File: config.mk
export PLATFORM = asap7
export DESIGN_NAME = coproc_sequencer
export DESIGN_NICKNAME = d
export VERILOG_FILES = /design/src/rtl/coproc_sequencer.sv
export SDC_FILE = /design/constraint.sdc
export NUM_CORES = 1
export LEC_CHECK = 0
export BUFFER_PORTS_ARGS = -buffer_cell BUFx2_ASAP7_75t_R
export CAP_MARGIN = 20
export CORE_UTILIZATION = 59
export CORNER = TC
export DETAILED_ROUTE_END_ITERATION = 16
export PLACE_DENSITY = 0.84
export SETUP_SLACK_MARGIN = 20.0
export SYNTH_ARGS = -nofsm -noshare
export SYNTH_HDL_FRONTEND = slang
export SYNTH_SLANG_ARGS = --single-unit
File: constraint.sdc
# times in ps, capacitances in fF
create_clock -name clk -period 345 [get_ports clk]
set_clock_uncertainty 10 [all_clocks]
set_input_delay 34.5 -clock clk [delete_from_list [all_inputs] [get_ports clk]]
set_output_delay 34.5 -clock clk [all_outputs]
set_load 1 [all_outputs]
File: src/rtl/coproc_sequencer.sv
// coproc_sequencer: instruction FIFO feeding an IDLE/DECODE/EXEC dispatcher.
// Memory opcodes go to the memory unit, arithmetic opcodes to the ALU, each
// through a held start / done handshake. Adds backpressure, illegal-opcode
// detection, an execution timeout and a wrapping retired-instruction counter.
module coproc_sequencer #(
  parameter int INSTR_W = 32,
  parameter int OP_W    = 4,
  parameter int ADDR_W  = 5,
  parameter int DATA_W  = 8,
  parameter int DEPTH   = 4,
  parameter int TIMEOUT = 1023,
  parameter int CNT_W   = 16
) (
  input  logic               clk,
  input  logic               reset,
  input  logic [INSTR_W-1:0] instr_in,
  input  logic               instr_valid,
  output logic               instr_ready,
  output logic               mem_start,
  output logic               mem_wr,
  output logic [ADDR_W-1:0]  mem_addr,
  output logic [DATA_W-1:0]  mem_data,
  input  logic               mem_done,
  output logic               alu_start,
  output logic [OP_W-1:0]    alu_op,
  input  logic               alu_done,
  input  logic               clr_err,
  output logic               busy,
  output logic               err,
  output logic [1:0]         err_code,
  output logic [CNT_W-1:0]   retired
);

  // Only the decoded fields are stored; bits above them carry no meaning.
  localparam int FW = OP_W + ADDR_W + DATA_W;
  localparam int PW = (DEPTH > 1) ? $clog2(DEPTH) : 1;
  localparam int TW = $clog2(TIMEOUT + 1);

  localparam logic [1:0] ERR_NONE    = 2'b00;
  localparam logic [1:0] ERR_ILLEGAL = 2'b01;
  localparam logic [1:0] ERR_TIMEOUT = 2'b10;

  typedef enum logic [1:0] {
    ST_IDLE   = 2'd0,
    ST_DECODE = 2'd1,
    ST_EXEC   = 2'd2
  } state_e;

  // Opcode classes: 0 NOP, 1..2 memory, 3..12 ALU, everything else illegal.
  function automatic logic is_nop_op(input logic [OP_W-1:0] op);
    return (op == OP_W'(0));
  endfunction

  function automatic logic is_mem_op(input logic [OP_W-1:0] op);
    return (op == OP_W'(1)) || (op == OP_W'(2));
  endfunction

  function automatic logic is_alu_op(input logic [OP_W-1:0] op);
    return (op >= OP_W'(3)) && (op <= OP_W'(12));
  endfunction

  // Upper instruction bits are intentionally ignored.
  generate
    if (INSTR_W > FW) begin : g_unused_hi
      logic unused_hi_bits;
      assign unused_hi_bits = ^instr_in[INSTR_W-1:FW];
    end
  endgenerate

  // ---------------- FIFO ----------------
  logic [FW-1:0] fifo_mem_q [DEPTH];
  logic [PW-1:0] wr_ptr_q, wr_ptr_d;
  logic [PW-1:0] rd_ptr_q, rd_ptr_d;
  logic [PW:0]   count_q, count_d;
  logic          fifo_full, fifo_empty, push, pop;

  // ---------------- FSM / datapath ----------------
  state_e              state_q, state_d;
  logic [FW-1:0]       instr_q, instr_d;
  logic                sel_mem_q, sel_mem_d;
  logic [TW-1:0]       tcnt_q, tcnt_d, tcnt_inc;
  logic                mem_start_q, mem_start_d;
  logic                mem_wr_q, mem_wr_d;
  logic [ADDR_W-1:0]   mem_addr_q, mem_addr_d;
  logic [DATA_W-1:0]   mem_data_q, mem_data_d;
  logic                alu_start_q, alu_start_d;
  logic [OP_W-1:0]     alu_op_q, alu_op_d;
  logic                err_q, err_d;
  logic [1:0]          err_code_q, err_code_d;
  logic [CNT_W-1:0]    retired_q, retired_d;
  logic                busy_q, busy_d;

  logic                retire, new_err;
  logic [1:0]          new_code;
  logic                unit_done, timeout_hit;
  logic [OP_W-1:0]     op_f;
  logic [ADDR_W-1:0]   addr_f;
  logic [DATA_W-1:0]   data_f;

  assign fifo_full   = (count_q == (PW+1)'(DEPTH));
  assign fifo_empty  = (count_q == (PW+1)'(0));
  assign instr_ready = !fifo_full;
  assign push        = instr_valid && !fifo_full;
  assign pop         = (state_q == ST_IDLE) && !fifo_empty;

  assign op_f   = instr_q[OP_W-1:0];
  assign addr_f = instr_q[OP_W+ADDR_W-1:OP_W];
  assign data_f = instr_q[FW-1:OP_W+ADDR_W];

  // Only the selected unit's done is observed during EXEC.
  assign unit_done   = sel_mem_q ? mem_done : alu_done;
  assign tcnt_inc    = tcnt_q + TW'(1);
  assign timeout_hit = (tcnt_inc == TW'(TIMEOUT));

  // FIFO pointer and occupancy update; a full FIFO refuses push even on pop.
  always_comb begin
    wr_ptr_d = wr_ptr_q;
    rd_ptr_d = rd_ptr_q;
    count_d  = count_q;
    if (push) begin
      wr_ptr_d = wr_ptr_q + PW'(1);
    end else begin
      wr_ptr_d = wr_ptr_q;
    end
    if (pop) begin
      rd_ptr_d = rd_ptr_q + PW'(1);
    end else begin
      rd_ptr_d = rd_ptr_q;
    end
    case ({push, pop})
      2'b10:   count_d = count_q + (PW+1)'(1);
      2'b01:   count_d = count_q - (PW+1)'(1);
      default: count_d = count_q;
    endcase
  end

  // FIFO storage write; contents are don't-care once pointers reset.
  always_ff @(posedge clk) begin
    if (push) begin
      fifo_mem_q[wr_ptr_q] <= instr_in[FW-1:0];
    end
  end

  // Next-state and registered-output logic of the dispatcher.
  always_comb begin
    state_d     = state_q;
    instr_d     = instr_q;
    sel_mem_d   = sel_mem_q;
    tcnt_d      = tcnt_q;
    mem_start_d = mem_start_q;
    mem_wr_d    = mem_wr_q;
    mem_addr_d  = mem_addr_q;
    mem_data_d  = mem_data_q;
    alu_start_d = alu_start_q;
    alu_op_d    = alu_op_q;
    retire      = 1'b0;
    new_err     = 1'b0;
    new_code    = ERR_NONE;

    case (state_q)
      ST_IDLE: begin
        if (pop) begin
          instr_d = fifo_mem_q[rd_ptr_q];
          state_d = ST_DECODE;
        end else begin
          state_d = ST_IDLE;
        end
      end

      ST_DECODE: begin
        mem_addr_d = addr_f;
        mem_data_d = data_f;
        alu_op_d   = op_f;
        mem_wr_d   = (op_f == OP_W'(2));
        if (is_nop_op(op_f)) begin
          retire  = 1'b1;
          state_d = ST_IDLE;
        end else if (is_mem_op(op_f)) begin
          mem_start_d = 1'b1;
          sel_mem_d   = 1'b1;
          tcnt_d      = TW'(0);
          state_d     = ST_EXEC;
        end else if (is_alu_op(op_f)) begin
          alu_start_d = 1'b1;
          sel_mem_d   = 1'b0;
          tcnt_d      = TW'(0);
          state_d     = ST_EXEC;
        end else begin
          new_err  = 1'b1;
          new_code = ERR_ILLEGAL;
          retire   = 1'b1;
          state_d  = ST_IDLE;
        end
      end

      ST_EXEC: begin
        if (unit_done) begin
          // Done beats a coincident timeout.
          mem_start_d = 1'b0;
          alu_start_d = 1'b0;
          retire      = 1'b1;
          state_d     = ST_IDLE;
        end else if (timeout_hit) begin
          mem_start_d = 1'b0;
          alu_start_d = 1'b0;
          tcnt_d      = tcnt_inc;
          new_err     = 1'b1;
          new_code    = ERR_TIMEOUT;
          retire      = 1'b1;
          state_d     = ST_IDLE;
        end else begin
          tcnt_d  = tcnt_inc;
          state_d = ST_EXEC;
        end
      end

      default: begin
        mem_start_d = 1'b0;
        alu_start_d = 1'b0;
        state_d     = ST_IDLE;
      end
    endcase
  end

  // Sticky error (first error kept until cleared; new error beats clear),
  // retired counter and busy indication.
  always_comb begin
    err_d      = err_q;
    err_code_d = err_code_q;
    retired_d  = retired_q;
    busy_d     = busy_q;
    if (new_err) begin
      err_d = 1'b1;
      if (clr_err || (err_code_q == ERR_NONE)) begin
        err_code_d = new_code;
      end else begin
        err_code_d = err_code_q;
      end
    end else if (clr_err) begin
      err_d      = 1'b0;
      err_code_d = ERR_NONE;
    end else begin
      err_d      = err_q;
      err_code_d = err_code_q;
    end
    if (retire) begin
      retired_d = retired_q + CNT_W'(1);
    end else begin
      retired_d = retired_q;
    end
    busy_d = (state_d != ST_IDLE) || (count_d != (PW+1)'(0));
  end

  // State and output registers with synchronous reset.
  always_ff @(posedge clk) begin
    if (reset) begin
      wr_ptr_q    <= '0;
      rd_ptr_q    <= '0;
      count_q     <= '0;
      state_q     <= ST_IDLE;
      instr_q     <= '0;
      sel_mem_q   <= 1'b0;
      tcnt_q      <= '0;
      mem_start_q <= 1'b0;
      mem_wr_q    <= 1'b0;
      mem_addr_q  <= '0;
      mem_data_q  <= '0;
      alu_start_q <= 1'b0;
      alu_op_q    <= '0;
      err_q       <= 1'b0;
      err_code_q  <= ERR_NONE;
      retired_q   <= '0;
      busy_q      <= 1'b0;
    end else begin
      wr_ptr_q    <= wr_ptr_d;
      rd_ptr_q    <= rd_ptr_d;
      count_q     <= count_d;
      state_q     <= state_d;
      instr_q     <= instr_d;
      sel_mem_q   <= sel_mem_d;
      tcnt_q      <= tcnt_d;
      mem_start_q <= mem_start_d;
      mem_wr_q    <= mem_wr_d;
      mem_addr_q  <= mem_addr_d;
      mem_data_q  <= mem_data_d;
      alu_start_q <= alu_start_d;
      alu_op_q    <= alu_op_d;
      err_q       <= err_d;
      err_code_q  <= err_code_d;
      retired_q   <= retired_d;
      busy_q      <= busy_d;
    end
  end

  assign mem_start = mem_start_q;
  assign mem_wr    = mem_wr_q;
  assign mem_addr  = mem_addr_q;
  assign mem_data  = mem_data_q;
  assign alu_start = alu_start_q;
  assign alu_op    = alu_op_q;
  assign err       = err_q;
  assign err_code  = err_code_q;
  assign retired   = retired_q;
  assign busy      = busy_q;

endmodule
==> flow_summary.toml, run 1 <==
[grt]
grt-ovfl-total = 0
first_global_vias = 6338
grt_max_degree = 56
grt_pass1_wl_um = 2877
gr-usage-all-layers = 0.1031

[sta]
tightestPinTransition_ps = 123.8
min_period_ps = 317.0
timing_hold_violations_final = 0
max_freq_mhz = 3155
rsz0062_at_grt = "false"
drv_slew = 0
period_share = 0.9188
finalSetupViolCount = 0
finalWorstSetupSlack_ps = 28.03
maxSlewHeadroom = 0.6131
tns_ps = 0

[power_and_ir_drop]
power.density_nw_per_um2 = 18300
power_frac_clock = 0.250
combPwrFrac = 0.332
p_int_mw = 1.433
power_leakage_nw = 102.0
vdd.ir_drop.worst_v = 0.004693
seqPwrFrac = 0.418
p_sw_frac = 0.2969
switching_power_mw = 0.6052

[yosys]
yosysWarnings = 1
yosysSeqAreaShare = 0.4453
syn_inst = 752
syn-cell-area_sq_um = 94.96
synth.distinct_cells = 26
syn_nets = 790
avgSynthCellArea_sq_um = 0.1263
synth-seq-cells = 145

[clock_network]
cts_setup_buffers = 0
cts_hold_buf = 61
cts_made_buffers = 17
root_buffer = "BUFx4"
h-tree-depth = 4
clk_latency_ps = 87
cts_tree = "built"
cts_resized = 0
clock_path_buffers = 2
clock_sinks = 145
clk_pin_slew_ps = 16

[setup_path]
timing.rr.start = "tcnt_q[6]"
worstRegToRegCells = 6
worstSetupPathType = "reg2reg"
critPathRequiredTime_ps = 405
cp_max_fo = 14
crit_path_end_kind = "flop"
r2r_slack_ps = 28
cp_data_arrival_time_ps = 377
r2r-end = "retired[5]"
cp-start-kind = "flop"

[drt]
drc = 0
first_iter_violations = 157
num_vias = 6794
wl_per_cell_um = 1.810
drt-vias-per-instance = 6.940
firstDrtPassIters = 4
antenna_left = 0
wl_um = 1772

[die]
die_area_sq_um = 215.7
die_h_um = 14.69
ioPinCount = 79
rows = 46
core_sq_um = 156.9
initial_core_util = 0.6051
die_w_um = 14.69

[layout]
final_common_cell = "DFFHQNx1"
areaGrowthSynthToFinish_pct = 17.32
design_area_sq_um = 111.4
diodes = 0
drive_above_1_share = 0.3506
nets = 912
final_cell_mix = "145 x DFFHQNx1, 129 x BUFx2, 112 x AO21x1, 89 x INVx1, 73 x NOR2x1"

[placed_design]
placed_area_sq_um = 101.0
gp_congestion = 0.5337
post-place-ws_ps = 29.77
portBuffers = 63
post-dp-hpwl_um = 1180

[min_path]
worstHoldPathType = "in2reg"
whs_path_depth = 4
hold-path-endpoint = "busy"
min_from = "instr_valid"

[flow_run]
cap_violations = 0

[outcome]
status = "complete, no violations"
## worst max path at each step
stage | to | slack, ps | cells past startpoint | from
2_1_floorplan | retired[12] | 20 | 7 | tcnt_q[5]
3_3_place_gp | retired[5] | 32 | 6 | tcnt_q[6]
3_5_place_dp | retired[5] | 30 | 6 | tcnt_q[6]
4_1_cts | retired[5] | 31 | 6 | tcnt_q[6]
5_1_grt | retired[5] | 21 | 6 | tcnt_q[6]
6_report | retired[5] | 28 | 6 | tcnt_q[6]
## metrics by stage
step                instances  hold WS, ps    util  power (mW)
finish                    979        6.073  0.7099       2.039
global placement          882        50.02  0.6435       1.502
CTS                       975      0.03804  0.7080       2.039
detailed placement        882        50.32  0.6435       1.516
global route              979        2.049  0.7099       2.097
floorplan                 752        32.70       -       1.416
## worst max-delay path, cell delays in order, from the launching register on
cell      delay [ps]
DFFHQNx1          65
OR4x1             43
OR5x1             50
OR2x2             31
AO21x2            46
XNOR2x2           37
AND2x2            19
## flip-flops by register name (all words and copies together), names as in the netlist, 2 cells and up
register,count
alu_op,4
instr_q,17
mem_data,8
mem_addr,5
tcnt_q,10
state_q,2
rd_ptr_q,2
wr_ptr_q,2
fifo_mem_q,68
err_code,2
count_q,3
retired,16
## Yosys cell counts (all sizes together)
cell    count  area (sq um)
AOI22       2        0.2916
BUF        46         3.426
AO22        1        0.1312
AND4        9        0.9185
XNOR2      11         1.764
AOI211      2        0.3499
AOI21      17         1.983
AND2       37         3.237
OA211      44         5.132
AO221       1        0.1458
OR2        11        0.9623
OR5         2        0.2333
DFFHQN    145         42.28
OAI22       1        0.1458
OR3        46         4.024
OA21       23         2.347
NAND2      48         4.199
INV        89         3.893
AND3       12         1.094
OR4         7        0.7144
AO21      113         9.900
OAI21      12         1.400
NOR2       73         6.386
## area by class of cell
type,count,area [sq um]
Multi-Input combinational cell,472,45.36
Inverter,89,3.893
Timing Repair Buffer,149,11.52
Clock buffer,28,5.336
Fill cell,718,45.53
Tap cell,92,2.683
Sequential cell,145,42.28
Clock inverter,4,0.3353
## per-layer routing
metal	global-route usage	vias to the layer above	wire, um
M7	0	-	0
M6	0	0	0
M4	0.02810	50	174
M2	0.2280	3643	665
M3	0.2159	361	894
M5	0.02735	0	37
M1	-	2740	-
## kinds of logic after synthesis
| family | Yosys count | synth area share |
|---|---|---|
| AND/OR/NAND/NOR | 245 | 0.2292 |
| AO/OA/AOI/OAI | 216 | 0.2298 |
| XOR/XNOR | 11 | 0.01858 |
| buffers and inverters | 135 | 0.07708 |
| flip-flops | 145 | 0.4453 |
## power by group through the flow
stage | combinational [mW] | clock [mW] | sequential (mW)
6_report | 0.676 | 0.510 | 0.852
5_1_grt | 0.709 | 0.528 | 0.860
4_1_cts | 0.674 | 0.513 | 0.852
3_5_place_dp | 0.648 | 0 | 0.868
3_3_place_gp | 0.638 | 0 | 0.864
2_1_floorplan | 0.560 | 0 | 0.856
No activity file was read; power rests on OpenSTA's default activity.
==> run 2: changes to the inputs <==
CORE_UTILIZATION = 64   (was 59)
PLACE_DENSITY = unset   (was 0.84)
PLACE_DENSITY_LB_ADDON = 0.12   (was unset)
clock period = 400 ps   (was 345 ps; I/O delays follow)
==> run 2 against run 1 <==
Non-clock buffer count is 32 lower. Maximum frequency down 7.8%. Global-route usage rose by 0.31 points. Setup slack better by 28 ps. Via count down 3.1%. Critical endpoint unchanged. Largest power group unchanged. Highest routed layer unchanged.
==> flow_summary.toml, run 2 (synthesized netlist as in run 1, its figures left out) <==
[outcome]
status = "complete, no violations"

[clock_network]
cts_tree = "built"
cts_made_buffers = 17
h-tree-depth = 4
clk_latency_ps = 84
cts_setup_buffers = 0
clk_pin_slew_ps = 14
clock_sinks = 145
root_buffer = "BUFx4"
cts_resized = 0
clock_path_buffers = 2

[sta]
finalSetupViolCount = 0
finalWorstSetupSlack_ps = 56.13
rsz0062_at_grt = "false"
max_freq_mhz = 2908
timing_hold_violations_final = 0
maxSlewHeadroom = 0.5983
tightestPinTransition_ps = 128.5
drv_slew = 0
period_share = 0.8597
tns_ps = 0
holdWs_ps = 3.229
min_period_ps = 343.9

[die]
die_w_um = 14.18
die_area_sq_um = 201.1
die_h_um = 14.18
ioPinCount = 79
rows = 44
initial_core_util = 0.6579
core_sq_um = 144.3

[drt]
num_vias = 6585
wl_m2_um = 623
wl_m4_um = 159
wl_um = 1673
firstDrtPassIters = 4
m3_wirelength_um = 856
first_iter_violations = 129
drc = 0
wl_per_cell_um = 1.778
antenna_left = 0
drt-vias-per-instance = 6.998

[power_and_ir_drop]
power_leakage_nw = 96.73
seqPwrFrac = 0.435
finalPower_mw = 1.690
power_frac_clock = 0.233
p_int_mw = 1.189
power.density_nw_per_um2 = 15680
switching_power_mw = 0.5015
vdd.ir_drop.worst_v = 0.004475
combPwrFrac = 0.332
p_sw_frac = 0.2967

[placed_design]
post-place-cells = 871
portBuffers = 63
post-dp-hpwl_um = 1115
post-place-ws_ps = 53.47
placed_area_sq_um = 99.92
gp_congestion = 0.5496

[layout]
fin_util = 0.7469
final_common_cell = "DFFHQNx1"
layoutNonFillerInstCount = 941
largest_reg_flops = 68
areaGrowthSynthToFinish_pct = 13.53
diodes = 0
final_cell_mix = "145 x DFFHQNx1, 112 x AO21x1, 105 x BUFx2, 89 x INVx1, 73 x NOR2x1"
nets = 880
regMostFlops = "fifo_mem_q"
drive_above_1_share = 0.3247
design_area_sq_um = 107.8

[grt]
gr-usage-all-layers = 0.1062
grt_max_degree = 56
grt-ovfl-total = 0
first_global_vias = 6164
grt_pass1_wl_um = 2757

[flow_run]
cap_violations = 0

[setup_path]
crit_path_end_kind = "flop"
critPathRequiredTime_ps = 459
cp-start-kind = "flop"
cp_data_arrival_time_ps = 403
worstSetupPathType = "reg2reg"
cp_max_fo = 14

[min_path]
worstHoldPathType = "in2reg"
==> run 2: path summary, 6_finish.rpt <==
check / startpoint / endpoint / slack, ps / cells after the start
worst min register to register: alu_start / alu_start / 51 / 1
worst min-delay path: instr_in[15] / fifo_mem_q[1][15] / 3 / 4
worst max register to register: tcnt_q[5] / retired[5] / 56 / 6
worst max-delay path: tcnt_q[5] / retired[5] / 56 / 6
==> run 2: power groups by stage <==
stage	sequential (mW)	combinational [mW]	clock [mW]
floorplan	0.738	0.483	0
global placement	0.746	0.543	0
detailed placement	0.749	0.551	0
CTS	0.735	0.559	0.396
global route	0.742	0.589	0.411
finish	0.735	0.561	0.394
==> run 2: worst max-delay path, stage by stage (launching register included) <==
cell,delay [ps]
DFFHQNx1,72
OR4x1,43
OR5x1,63
OR2x2,37
AO21x2,46
XNOR2x2,37
AND2x2,19
==> run 2: repair_timing <==
| item | 4_1_cts | 5_1_grt |
|---|---|---|
| endpoints found under the hold margin | 72 | 3 |
| hold buffers | 37 | 3 |
| endpoints found under the setup margin | 0 | 0 |
==> run 2: per-layer routing <==
metal	up-vias	part of all wire	track usage
M2	3516	0.37	0.2281
M5	0	0.020	0.02396
M4	50	0.095	0.03384
M3	345	0.51	0.2274
M1	2674	-	-
M6	0	0	0
M7	-	0	0
==> run 2: cell type report <==
class	count	area, sq um
Clock inverter	2	0.1458
Tap cell	88	2.566
Sequential cell	145	42.28
Inverter	89	3.893
Multi-Input combinational cell	472	45.36
Clock buffer	28	4.826
Fill cell	736	36.54
Timing Repair Buffer	117	8.733
==> run 3: changes to the inputs <==
RECOVER_POWER = 25   (was unset)
==> run 3 against run 2 <==
Setup slack better by 0.099 ps. First-iteration DRC count decreased by 2.3%. Sequential cell count is the same. Wire length stayed put. Critical endpoint unchanged. Maximum frequency about the same. Cell count stayed put. Register-to-register slack about the same. Core utilization is essentially flat. Via count is 0.11% lower.
==> flow_summary.toml, run 3 (synthesized netlist as in run 1, its figures left out) <==
[layout]
diodes = 0
drive_above_1_share = 0.3247
multi_input_area_sq_um = 45.36
nets = 880
final_common_cell = "DFFHQNx1"
seqCellArea_sq_um = 42.28
final_cell_mix = "145 x DFFHQNx1, 112 x AO21x1, 107 x BUFx2, 89 x INVx1, 73 x NOR2x1"
regMostFlops = "fifo_mem_q"
layoutNonFillerInstCount = 941
final.fill_count = 738
largest_reg_flops = 68
areaGrowthSynthToFinish_pct = 13.50

[outcome]
status = "complete, no violations"

[setup_path]
timing.rr.start = "tcnt_q[5]"
r2r_slack_ps = 56
cp_data_arrival_time_ps = 403
cp-start-kind = "flop"
r2r-end = "retired[5]"
critPathRequiredTime_ps = 459
crit_path_end_kind = "flop"
worstRegToRegCells = 6
worstSetupPathType = "reg2reg"
critPathCapture = "retired[5]"
cp_max_fo = 14
cp-startpoint = "tcnt_q[5]"

[drt]
wl_m4_um = 159
wl_um = 1673
drt-vias-per-instance = 6.990
antenna_left = 0
wl_per_cell_um = 1.778
first_iter_violations = 126
num_vias = 6578
m3_wirelength_um = 858
firstDrtPassIters = 3
drc = 0
wl_m2_um = 622

[die]
core_sq_um = 144.3
die_w_um = 14.18
rows = 44
die_area_sq_um = 201.1
ioPinCount = 79
die_h_um = 14.18
initial_core_util = 0.6579

[clock_network]
cts_setup_buffers = 0
cts_tree = "built"
cts_made_buffers = 17
clock_path_buffers = 2
h-tree-depth = 4
clk_pin_slew_ps = 14
clk_latency_ps = 84
clock_sinks = 145
root_buffer = "BUFx4"

[placed_design]
post-dp-hpwl_um = 1115
portBuffers = 63
gp_congestion = 0.5496
post-place-ws_ps = 53.47
post-place-cells = 871

[sta]
max_freq_mhz = 2909
period_share = 0.8594
timing_hold_violations_final = 0
rsz0062_at_grt = "false"
tightestPinTransition_ps = 128.7
drv_slew = 0
finalSetupViolCount = 0
tns_ps = 0
maxSlewHeadroom = 0.5977
finalWorstSetupSlack_ps = 56.23
min_period_ps = 343.8

[grt]
first_global_vias = 6164
grt_max_degree = 56
grt-ovfl-total = 0
grt_pass1_wl_um = 2757
gr-usage-all-layers = 0.1062

[power_and_ir_drop]
power.density_nw_per_um2 = 15670
vdd.ir_drop.worst_v = 0.004473
power_leakage_nw = 96.63

[min_path]
worstHoldPathType = "in2reg"

[flow_run]
cap_violations = 0
[run 3: how the worst min path moves through the flow]
| stage | depth (start not counted) | startpoint | end | slack [ps] |
|---|---|---|---|---|
| finish | 4 | instr_in[15] | fifo_mem_q[1][15] | 3 |
| global route | 4 | instr_in[1] | fifo_mem_q[1][1] | 0.008 |
| CTS | 4 | instr_in[2] | fifo_mem_q[1][2] | 0.8 |
| detailed placement | 1 | alu_start | alu_start | 50 |
| global placement | 1 | alu_start | alu_start | 50 |
| floorplan | 1 | instr_in[3] | fifo_mem_q[1][3] | 38 |
[run 3: routing by layer]
layer / up-vias / global-route usage / part of all wire
M6: 0 / 0 / 0
M7: - / 0 / 0
M3: 338 / 0.2274 / 0.51
M1: 2674 / - / -
M2: 3516 / 0.2281 / 0.37
M4: 50 / 0.03384 / 0.095
M5: 0 / 0.02396 / 0.020
[run 3: cell type report]
class / instances / share of cell area
tap: 88 / 0.02381
inverter: 89 / 0.03612
timing repair buffer: 117 / 0.08076
sequential: 145 / 0.3923
clock buffer: 28 / 0.04478
clock inverter: 2 / 0.001353
multi-input combinational: 472 / 0.4209
[run 3: power breakdown]
| part | internal [mW] | switching, mW | leakage [nW] | total, mW |
|---|---|---|---|---|
| Combinational | 0.298 | 0.262 | 56.9 | 0.560 |
| Clock | 0.239 | 0.155 | 7.06 | 0.394 |
| Sequential | 0.651 | 0.0842 | 32.7 | 0.735 |
| Total | 1.19 | 0.501 | 96.6 | 1.69 |
[run 3: worst max-delay path: stages (launching register included)]
cell	delay [ps]
DFFHQNx1	72
OR4x1	43
OR5x1	63
OR2x2	37
AO21x2	46
XNOR2x2	37
AND2x2	19
[run 3: through the flow]
step	utilization	hold WS [ps]	total power [mW]	cell area (sq um)
2_1_floorplan	-	38.20	1.221	94.96
3_3_place_gp	0.6922	49.81	1.289	99.92
3_5_place_dp	0.6922	50.28	1.299	99.92
4_1_cts	0.7454	0.7653	1.691	107.6
5_1_grt	0.7467	0.007799	1.741	107.8
6_report	0.7467	3.220	1.689	107.8
[run 3: timing repair]
item / in CTS / in global routing
hold endpoints to repair: 72 / 3
hold buffers: 37 / 3
resized for setup: 0 / 0
